<file path="config.mk">
export PLATFORM = ihp-sg13g2
export DESIGN_NAME = regfile_write_arbiter
export DESIGN_NICKNAME = d
export VERILOG_FILES = /design/src/rtl/regfile_write_arbiter.sv
export SDC_FILE = /design/constraint.sdc
export NUM_CORES = 1
export LEC_CHECK = 0
export BUFFER_PORTS_ARGS = -buffer_cell sg13g2_buf_2
export CAP_MARGIN = 15
export CORE_ASPECT_RATIO = 0.6
export CORE_MARGIN = 18
export CORE_UTILIZATION = 46
export CTS_BUF_LIST = sg13g2_buf_4
export DETAILED_ROUTE_END_ITERATION = 8
export PLACE_DENSITY = 0.71
export SLEW_MARGIN = 20
export SYNTH_ARGS = -nofsm -noshare
export SYNTH_HDL_FRONTEND = slang
export SYNTH_SLANG_ARGS = --single-unit
</file>
<file path="constraint.sdc">
create_clock -name clk -period 1.3 [get_ports clk]
set_input_delay 0.26 -clock clk [delete_from_list [all_inputs] [get_ports clk]]
set_output_delay 0.26 -clock clk [all_outputs]
set_load 0.05 [all_outputs]
</file>
<file path="src/rtl/regfile_write_arbiter.sv">
// regfile_write_arbiter: two-requester round-robin burst arbiter driving a registered
// register-file write port, with per-requester accepted-beat counters.
module regfile_write_arbiter #(
    parameter int MAX_BURST = 4
) (
    input  logic       clk,
    input  logic       rst,
    input  logic       a_valid,
    input  logic [2:0] a_addr,
    input  logic [7:0] a_data,
    input  logic       a_last,
    output logic       a_ready,
    input  logic       b_valid,
    input  logic [2:0] b_addr,
    input  logic [7:0] b_data,
    input  logic       b_last,
    output logic       b_ready,
    output logic       rf_we,
    output logic [2:0] rf_waddr,
    output logic [7:0] rf_wdata,
    output logic [1:0] owner,
    output logic [7:0] a_beats,
    output logic [7:0] b_beats
);
    localparam logic [1:0] IDLE  = 2'b00;
    localparam logic [1:0] OWN_A = 2'b01;
    localparam logic [1:0] OWN_B = 2'b10;

    logic [1:0] state, next;
    logic       rr_b;
    logic [3:0] cnt;
    logic       acc_a, acc_b, acc, rel;

    assign acc_a = a_valid && a_ready;
    assign acc_b = b_valid && b_ready;
    assign acc   = acc_a || acc_b;
    assign rel   = acc && ((acc_a ? a_last : b_last) || (cnt + 4'd1 == 4'(MAX_BURST)));

    always_ff @(posedge clk) begin
        if (rst) state <= IDLE;
        else     state <= next;
    end

    always_comb begin
        next = state;
        if (state == IDLE)
            next = (a_valid && b_valid) ? (rr_b ? OWN_B : OWN_A) :
                   a_valid ? OWN_A : b_valid ? OWN_B : IDLE;
        else if (rel)
            next = (state == OWN_A) ? (b_valid ? OWN_B : IDLE) : (a_valid ? OWN_A : IDLE);
    end

    always_comb begin
        a_ready = (state == OWN_A);
        b_ready = (state == OWN_B);
        owner   = state;
    end

    // rr_b set means B is favoured on the next contested grant from IDLE
    always_ff @(posedge clk) begin
        if (rst) begin
            rr_b     <= 1'b0;
            cnt      <= 4'd0;
            rf_we    <= 1'b0;
            rf_waddr <= 3'd0;
            rf_wdata <= 8'd0;
            a_beats  <= 8'd0;
            b_beats  <= 8'd0;
        end else begin
            if (rel) rr_b <= (state == OWN_A);
            cnt   <= (next != state) ? 4'd0 : acc ? cnt + 4'd1 : cnt;
            rf_we <= acc;
            if (acc) begin
                rf_waddr <= acc_a ? a_addr : b_addr;
                rf_wdata <= acc_a ? a_data : b_data;
            end
            if (acc_a) a_beats <= a_beats + 8'd1;
            if (acc_b) b_beats <= b_beats + 8'd1;
        end
    end
endmodule

</file>
==> results of run 1 <==
-- per-layer routing --
| layer | GRT usage | wire length [um] | vias to the layer above |
|---|---|---|---|
| Metal1 | - | - | 838 |
| Metal2 | 0.1330 | 2995 | 637 |
| Metal3 | 0.1037 | 2890 | 23 |
| Metal4 | 0 | 89 | 0 |
| Metal5 | 0 | 0 | - |
-- stage by stage --
step,cells,hold WS (ps),power [W],cell area [um^2],setup slack [ps]
floorplan,224,292.4,0.001809,3480,56.06
global placement,292,304.5,0.001938,4110,67.77
detailed placement,292,303.2,0.001939,4110,3.275
CTS,306,232.8,0.002456,4267,83.31
global route,306,236.1,0.002530,4269,31.38
finish,306,243.0,0.002438,4269,105.0
-- placed cells by master, fill, tap and decap left out, drive strengths merged --
| cell | n |
|---|---|
| nor4 | 3 |
| nand4 | 1 |
| o21ai | 7 |
| a21oi | 3 |
| or3 | 2 |
| tiehi | 35 |
| nand3b | 2 |
| nand3 | 5 |
| mux2 | 12 |
| nor2b | 1 |
| dfrbpq | 35 |
| buf | 85 |
| and2 | 5 |
| nand2 | 10 |
| nor3 | 12 |
| inv | 16 |
| or4 | 1 |
| xnor2 | 13 |
| nor2 | 51 |
| xor2 | 7 |
-- worst register-to-register path, stage delays in order (launching register included) --
cell and delay (ps):
dfrbpq_1 230, nand3b_1 170, buf_2 180, nor4_2 190, nand3_1 140, xor2_1 120
nor2_1 50
-- area by class of cell --
class | count | area, um^2
sequential | 35 | 1715
multi-input combinational | 135 | 1384
tie | 35 | 254.0
clock buffer | 9 | 130.6
fill | 357 | 2234
clock inverter | 5 | 27.22
timing repair buffer | 76 | 698.5
inverter | 11 | 59.88
-- state kept, by name, summed over array words and instances, names as in the netlist --
name      count
cnt           4
rr_b          1
rf_waddr      3
a_beats       8
rf_we         1
owner         2
b_beats       8
rf_wdata      8
-- kinds of logic after synthesis --
| group | Yosys count | synth area share |
|---|---|---|
| other cells | 1 | 0.002245 |
| mux | 12 | 0.06734 |
| xor+xnor | 20 | 0.08979 |
| flops | 35 | 0.5303 |
| buf+inv | 19 | 0.03928 |
| simple gates | 93 | 0.2430 |
| compound gates | 10 | 0.02806 |
-- report_power, final --
group / total (W) / internal (W) / switching [W]
combinational: 0.000371 / 0.000140 / 0.000230
sequential: 0.00155 / 0.00153 / 0.0000210
clock: 0.000516 / 0.000265 / 0.000251
total: 0.00244 / 0.00194 / 0.000502
-- worst paths after layout --
kind | from | to | depth (start not counted)
setup / recovery | owner[0] | a_beats[7] | 6
hold / removal | rst | rf_wdata[2] | 2
hold reg to reg | rf_wdata[3] | rf_wdata[3] | 2
setup reg to reg | owner[0] | a_beats[7] | 6
==> key figures, run 1 <==
Route
  – DR pass1 iterations: 4
  – DRC: 0
  – Initial DRC count: between 40 and 50
  – Via Count: about 1500
  – Detail Route Antenna Nets: 0
  – Vias per inst: about 5
  – WL final: between 5 and 6 mm
  – Wire length per cell: 19.53 um

CTS
  – Clk slew on worst S/H paths: ~40 ps
  – CTS sink count: 35
  – TritonCTS Buffers: 9
  – CTS max path bufs: 2
  – CTS Hold Bufs: 0
  – TritonCTS clock tree: done
  – Later-pin clock latency in the skew report: 220 ps
  – Post-cts resize count: 0
  – Total setup buffers inserted after CTS: 0
  – H-tree depth: 3
  – CTS Root Cell: buf_4

Setup path
  – Worst Setup End Kind: flip-flop
  – Critical path's top delay family: simple AND/OR/NAND/NOR gates
  – Critical-path top delay cell: dfrbpq_1
  – Largest fanout on the critical path: 8
  – R2R setup slack: 110 ps
  – CP Data Required Time: approximately 1400 ps
  – Crit path largest cell delay: roughly 230 ps
  – Worst setup SP type: flip-flop
  – Worst Path Class, Setup: flip-flop to flip-flop
  – WP data arrival: between 1000 and 1500 ps
  – Crit path buffers/inverters: 1
  – CP cell instances: nand3b_1, buf_2, nor4_2, nand3_1, xor2_1, nor2_1

STA
  – Fin. Hold Viols: 0
  – Slew Viols, Final: 0
  – F_max: ~840 MHz
  – RSZ-0062 raised after global routing: false
  – Sum Neg Setup Slack: 0 ps
  – Worst Skew: ~3.6 ps
  – Max-Slew Margin vs Limit: 0.9241
  – Max-fanout violation count: 0
  – Final setup viols: 0
  – Final min period: approximately 1200 ps
  – Worst Tran Pin Value: ~190 ps
  – Final Cycle Share: 0.9192

Layout
  – Synth-to-layout area growth: 32.04%
  – Ratio of cells with drive above 1 in the final layout: 0.2582
  – Fin util: 0.6565
  – N_diodes: 0
  – Final nets: 331

Worst hold path
  – Tightest Hold Check Type: input pin to flip-flop

Global route
  – Total GRT Usage: 0.05837
  – Vias in the first global route: ~1600
  – Pin count of the biggest net entering global routing: 9
  – Total grt overflow: 0
  – Initial antenna violation count: 0
  – First-pass GRT wire length: ~10 mm

Die
  – Die Span X: 144.2 um
  – Chip Height: 100.9 um
  – Core Area: about 6500 um^2
  – I/O pin cnt: 60
  – Std-Cell Rows: 16
  – Tap cells: 0
  – Starting Density: 0.4972
  – Die Area: between 10000 and 15000 um^2

Place
  – Input/output buffers: about 60
  – Final Wtd Congestion: between 0.5 and 0.6
  – DP HPWL: ~4.9 mm

Logic synthesis
  – Commonest cells in the netlist: nor2_1, dfrbpq_1, xnor2_1
  – Top_reg_cell synth: dfrbpq_1
  – Yosys Warn Count: 1
  – Post-synth cell types: 24
  – Post-Synthesis Cell Area: approximately 3200 um^2
  – Post-synth top area cell: dfrbpq_1
  – Post-Syn Instances: 190
  – Largest cells by area after synthesis: dfrbpq_1, nor2_1, mux2_1, xnor2_1, nor3_1
  – Share of the synthesized area in the top cell type: 0.5303
  – #FFs+latches synth: 35
  – Syn_area_per_cell: roughly 17 um^2
  – Cell with the most instances after synthesis: nor2_1
  – Sequential area share after synthesis: 0.5303

Power
  – Pleak: 156.1 nW
  – Pwr Density: between 500 and 600 nW/um^2
  – Peak VDD IR: between 9 and 10 mV

Flow run
  – MaxCap Viol Count: 0

Run status
  – Status: finished, final reports clean
Power figures use the tool's default switching activity.
==> inputs of run 2 (changes only) <==
Settings changed: PLACE_DENSITY 0.71 to 0.74.
Clock period 1.3 ns to 0.96 ns, I/O delays scaled along.
==> key figures, run 2 (synthesis gave the netlist of run 1 again) <==
Place
  – Inst Count DP: 311
  – DP HPWL: 5.303 mm
  – Cell Area, Placed: 4280 um^2
  – Input/output buffers: ~60
  – Final Wtd Congestion: 0.5184

STA
  – Final hold slack: between 150 and 200 ps
  – F_max: about 910 MHz
  – Final WS setup: -134.7 ps
  – RSZ-0062 raised after global routing: true
  – Max-Slew Margin vs Limit: 0.9183
  – Slew Viols, Final: 0
  – Final Cycle Share: 1.140
  – Worst Skew: 5.629 ps
  – Final setup viols: 29
  – Worst Tran Pin Value: 204.8 ps
  – Final min period: around 1100 ps
  – Fin. Hold Viols: 0
  – Max-fanout violation count: 0

Route
  – DR pass1 iterations: 4
  – Detail Route Antenna Nets: 0
  – DRC: 0
  – Metal4 wire len: about 60 um
  – Routed length on Metal2: roughly 3.5 mm
  – Initial DRC count: 70
  – Wire length per cell: approximately 19 um
  – WL final: 6.532 mm
  – Via Count: about 1600
  – Metal3 routed wirelength: 2.929 mm
  – Vias per inst: approximately 4.7

Setup path
  – CP Data Required Time: 1060 ps
  – CP cell instances: nand3b_1, buf_2, buf_1, nor4_2, buf_2, nand2_2, xor2_1, nor2_1
  – Worst Path Class, Setup: flip-flop to flip-flop
  – Critical path's top delay family: simple AND/OR/NAND/NOR gates
  – Most used cell, CP: buf_2
  – Worst Setup End Kind: flip-flop
  – WP data arrival: about 1200 ps
  – R2R setup slack: -130 ps
  – Crit path largest cell delay: roughly 190 ps
  – Worst setup SP type: flip-flop
  – Largest fanout on the critical path: 4
  – Crit path buffers/inverters: 3
  – Critical-path top delay cell: dfrbpq_2

Die
  – I/O pin cnt: 60
  – Tap cells: 0
  – Std-Cell Rows: 16
  – Chip Height: slightly above 100 um
  – Die Area: around 15000 um^2
  – Starting Density: 0.4972
  – Core Area: roughly 6500 um^2
  – Die Span X: roughly 140 um

Global route
  – Initial antenna violation count: 0
  – Vias in the first global route: roughly 1700
  – Total GRT Usage: 0.06168
  – First-pass GRT wire length: about 10 mm
  – Pin count of the biggest net entering global routing: 9
  – Total grt overflow: 0

CTS
  – Clk slew on worst S/H paths: roughly 40 ps
  – CTS max path bufs: 2
  – TritonCTS clock tree: done
  – TritonCTS Buffers: 9
  – CTS Hold Bufs: 0
  – CTS Root Cell: buf_4
  – Later-pin clock latency in the skew report: 220 ps
  – CTS sink count: 35
  – H-tree depth: 3

Layout
  – Most common library cell in the layout ignoring fill and taps: buf_2
  – Biggest regs: a_beats: 8 flops, b_beats: 8 flops, rf_wdata: 8 flops
  – Final Instance Area: approximately 4800 um^2
  – Fin util: 0.7324
  – Most frequent cells in the layout: buf_2, nor2_1, tiehi
  – Synth-to-layout area growth: 47.31%
  – Non-filler cells, final: about 340
  – Ratio of cells with drive above 1 in the final layout: 0.3522
  – N_diodes: 0
  – Final nets: 358

Power
  – Total power: 0.003466 W
  – Peak VDD IR: 10.61 mV
  – Pleak: between 100 and 150 nW
  – Pwr Density: slightly above 700 nW/um^2

Flow run
  – MaxCap Viol Count: 0

Worst hold path
  – Tightest Hold Check Type: input pin to flip-flop

Run status
  – Status: finished with violations
  – Failing checks: negative setup slack
run 2: changes by cell type in the layout (fill, tap and decap cells not counted), sizes merged:
cell | previous run | this run
inv | 16 | 18
buf | 85 | 112
run 2: final cells by class:
cell class	instances	area, um^2
fill	310	1740
tie	35	254.0
clock inverter	7	38.10
inverter	11	59.88
multi-input combinational	135	1473
timing repair buffer	103	1083
clock buffer	9	130.6
sequential	35	1724
run 2: what timing repair did:
item	4_1_cts	5_1_grt
gates resized for setup	14	27
setup endpoints to repair	34	37
pin swaps	6	6
setup buffers	3	5
run 2: per-stage QoR:
| step | setup TNS, ps | setup WS, ps |
|---|---|---|
| 2_1_floorplan | -1686 | -137.3 |
| 3_3_place_gp | -1821 | -105.8 |
| 3_5_place_dp | -2920 | -212.5 |
| 4_1_cts | -2059 | -121.6 |
| 5_1_grt | -5100 | -237.8 |
| 6_report | -2276 | -134.7 |
run 2: final timing paths:
kind / startpoint / to / depth (start not counted)
worst max-delay path: owner[1] / a_beats[6] / 8
worst max register to register: owner[1] / a_beats[6] / 8
worst min-delay path: rst / rf_wdata[7] / 2
worst min register to register: rf_wdata[0] / rf_wdata[0] / 2
run 2: metal layers:
layer,track usage,share of wire
Metal5,0,0
Metal4,0,0.0092
Metal3,0.1014,0.45
Metal2,0.1516,0.54
run 2: where the power goes:
| part | total [W] | internal (W) | switching (W) |
|---|---|---|---|
| Sequential | 0.00211 | 0.00208 | 0.0000296 |
| Combinational | 0.000644 | 0.000294 | 0.000350 |
| Clock | 0.000716 | 0.000365 | 0.000351 |
| Total | 0.00347 | 0.00273 | 0.000731 |
==> inputs of run 3 (changes only) <==
Settings changed: CORE_UTILIZATION 46 to 48, CTS_CLUSTER_SIZE set to 4, PLACE_DENSITY 0.74 to 0.77, SKIP_LAST_GASP set to 1.
==> key figures, run 3 (synthesis gave the netlist of run 1 again) <==
STA
  – Final min period: about 1100 ps
  – Final setup viols: 33
  – Worst Skew: between 6 and 7 ps
  – Max-fanout violation count: 0
  – RSZ-0062 raised after global routing: true
  – Slew Viols, Final: 0
  – Final WS setup: -132.2 ps
  – Fin. Hold Viols: 0
  – Final Cycle Share: 1.138
  – Max-Slew Margin vs Limit: 0.9280
  – Worst Tran Pin Value: 180.6 ps
  – F_max: approximately 920 MHz
  – Final hold slack: roughly 140 ps

Global route
  – Total GRT Usage: 0.07032
  – First-pass GRT wire length: between 10 and 15 mm
  – Vias in the first global route: approximately 1700
  – Total grt overflow: 0
  – Initial antenna violation count: 0
  – Pin count of the biggest net entering global routing: 9

Flow run
  – MaxCap Viol Count: 0

Layout
  – Most frequent cells in the layout: buf_2, tiehi, buf_1
  – Ratio of cells with drive above 1 in the final layout: 0.3529
  – Most common library cell in the layout ignoring fill and taps: buf_2
  – N_diodes: 0
  – Non-filler cells, final: 340
  – Final nets: around 360
  – Synth-to-layout area growth: 47.42%
  – Biggest regs: a_beats: 8 flops, b_beats: 8 flops, rf_wdata: 8 flops
  – FILL cells: ~310

Power
  – Switching share of power: 0.2169
  – Pleak: roughly 130 nW
  – P_int: 0.002709 W
  – Pwr Density: roughly 730 nW/um^2
  – Total power: approximately 0.0035 W
  – Combinational power share: 0.181
  – Peak VDD IR: 7.296 mV
  – Flop pwr share: 0.608
  – Clk pwr share: 0.211
  – Switch Pwr: around 0.00075 W

Place
  – DP HPWL: 5.325 mm
  – Input/output buffers: 59
  – Final Wtd Congestion: 0.4801
  – Inst Count DP: between 300 and 400

CTS
  – TritonCTS Buffers: 9
  – Clk slew on worst S/H paths: about 40 ps
  – CTS max path bufs: 2
  – CTS Root Cell: buf_4
  – CTS Hold Bufs: 0
  – H-tree depth: 3
  – Later-pin clock latency in the skew report: 230 ps
  – TritonCTS clock tree: done
  – CTS sink count: 35

Route
  – Via Count: around 1600
  – DRC: 0
  – Vias per inst: between 4 and 5
  – Detail Route Antenna Nets: 0
  – Initial DRC count: slightly below 90
  – DR pass1 iterations: 4
  – Wire length per cell: between 20 and 25 um
  – Metal4 wire len: approximately 100 um
  – Routed length on Metal2: about 3.6 mm
  – Metal3 routed wirelength: ~3.2 mm
  – WL final: a little under 7 mm

Setup path
  – WP data arrival: roughly 1200 ps
  – Largest fanout on the critical path: 4
  – Worst setup SP type: flip-flop
  – Crit path largest cell delay: approximately 200 ps
  – Critical-path top delay cell: dfrbpq_2
  – Worst Setup End Kind: flip-flop
  – Crit path buffers/inverters: 2
  – CP Data Required Time: 1070 ps
  – CP cell instances: nand3b_1, buf_1, mux2_1, o21ai_1, nand4_1, buf_2, nor2_2
  – Critical path's top delay family: simple AND/OR/NAND/NOR gates
  – Worst Path Class, Setup: flip-flop to flip-flop

Die
  – Chip Height: between 90 and 100 um
  – Tap cells: 0
  – Die Span X: 142.0 um
  – I/O pin cnt: 60
  – Starting Density: 0.5063
  – Die Area: 14140 um^2
  – Std-Cell Rows: 16
  – Core Area: approximately 6400 um^2

Run status
  – Failing checks: negative setup slack
  – Status: finished with violations

Worst hold path
  – Tightest Hold Check Type: input pin to flip-flop
[run 3: cell types whose count changed in the layout (fill, tap and decap cells not counted), moves of 2 or more]
cell and change:
buf_1 +11, buf_2 -2, buf_4 +2, buf_8 -7
nor2_1 -8, nor2_2 +8
[run 3: path summary, 6_finish.rpt]
check	endpoint	slack, ps	startpoint	cells past startpoint
min reg2reg	rf_wdata[1]	310	rf_wdata[1]	2
max	cnt[3]	-130	owner[1]	7
min	rf_wdata[7]	140	rst	2
max reg2reg	cnt[3]	-130	owner[1]	7
[run 3: per-stage QoR]
step	TNS (ps)	worst slack, ps	util	instance area (um^2)
floorplan	-1686	-137.3	-	3536
global placement	-1890	-110.0	0.6739	4304
detailed placement	-3037	-186.7	0.6739	4304
CTS	-1388	-116.4	0.7349	4694
global route	-5497	-235.7	0.7463	4766
finish	-2475	-132.2	0.7463	4766
[run 3: power by group through the flow]
stage | logic [W] | registers, W | clock network, W
final | 0.000626 | 0.00210 | 0.000729
after global routing | 0.000678 | 0.00211 | 0.000812
after CTS | 0.000610 | 0.00211 | 0.000741
after detailed placement | 0.000546 | 0.00213 | 0
after global placement | 0.000538 | 0.00213 | 0
after floorplan | 0.000231 | 0.00225 | 0
[run 3: final cells by class]
cell class	count	area [um^2]	share of cell area
flip-flops and latches	35	1724	0.3616
repair buffers	108	1054	0.2212
clock inverters	7	38.10	0.007994
tie cells	35	254.0	0.05329
multi-input cells	135	1506	0.3160
inverters	11	59.88	0.01256
clock buffers	9	130.6	0.02741
[run 3: layer usage]
layer	vias to the layer above	share of wire	global-route usage
Metal4	0	0.015	0
Metal5	-	0	0
Metal2	666	0.52	0.1684
Metal1	899	-	-
Metal3	19	0.46	0.1192
[run 3: repair_timing]
| item | in CTS | in global routing |
|---|---|---|
| setup endpoints to repair | 32 | 37 |
| setup buffers | 8 | 9 |
| pin swaps | 7 | 8 |
| hold endpoints to repair | 0 | 0 |
| resized for setup | 31 | 8 |
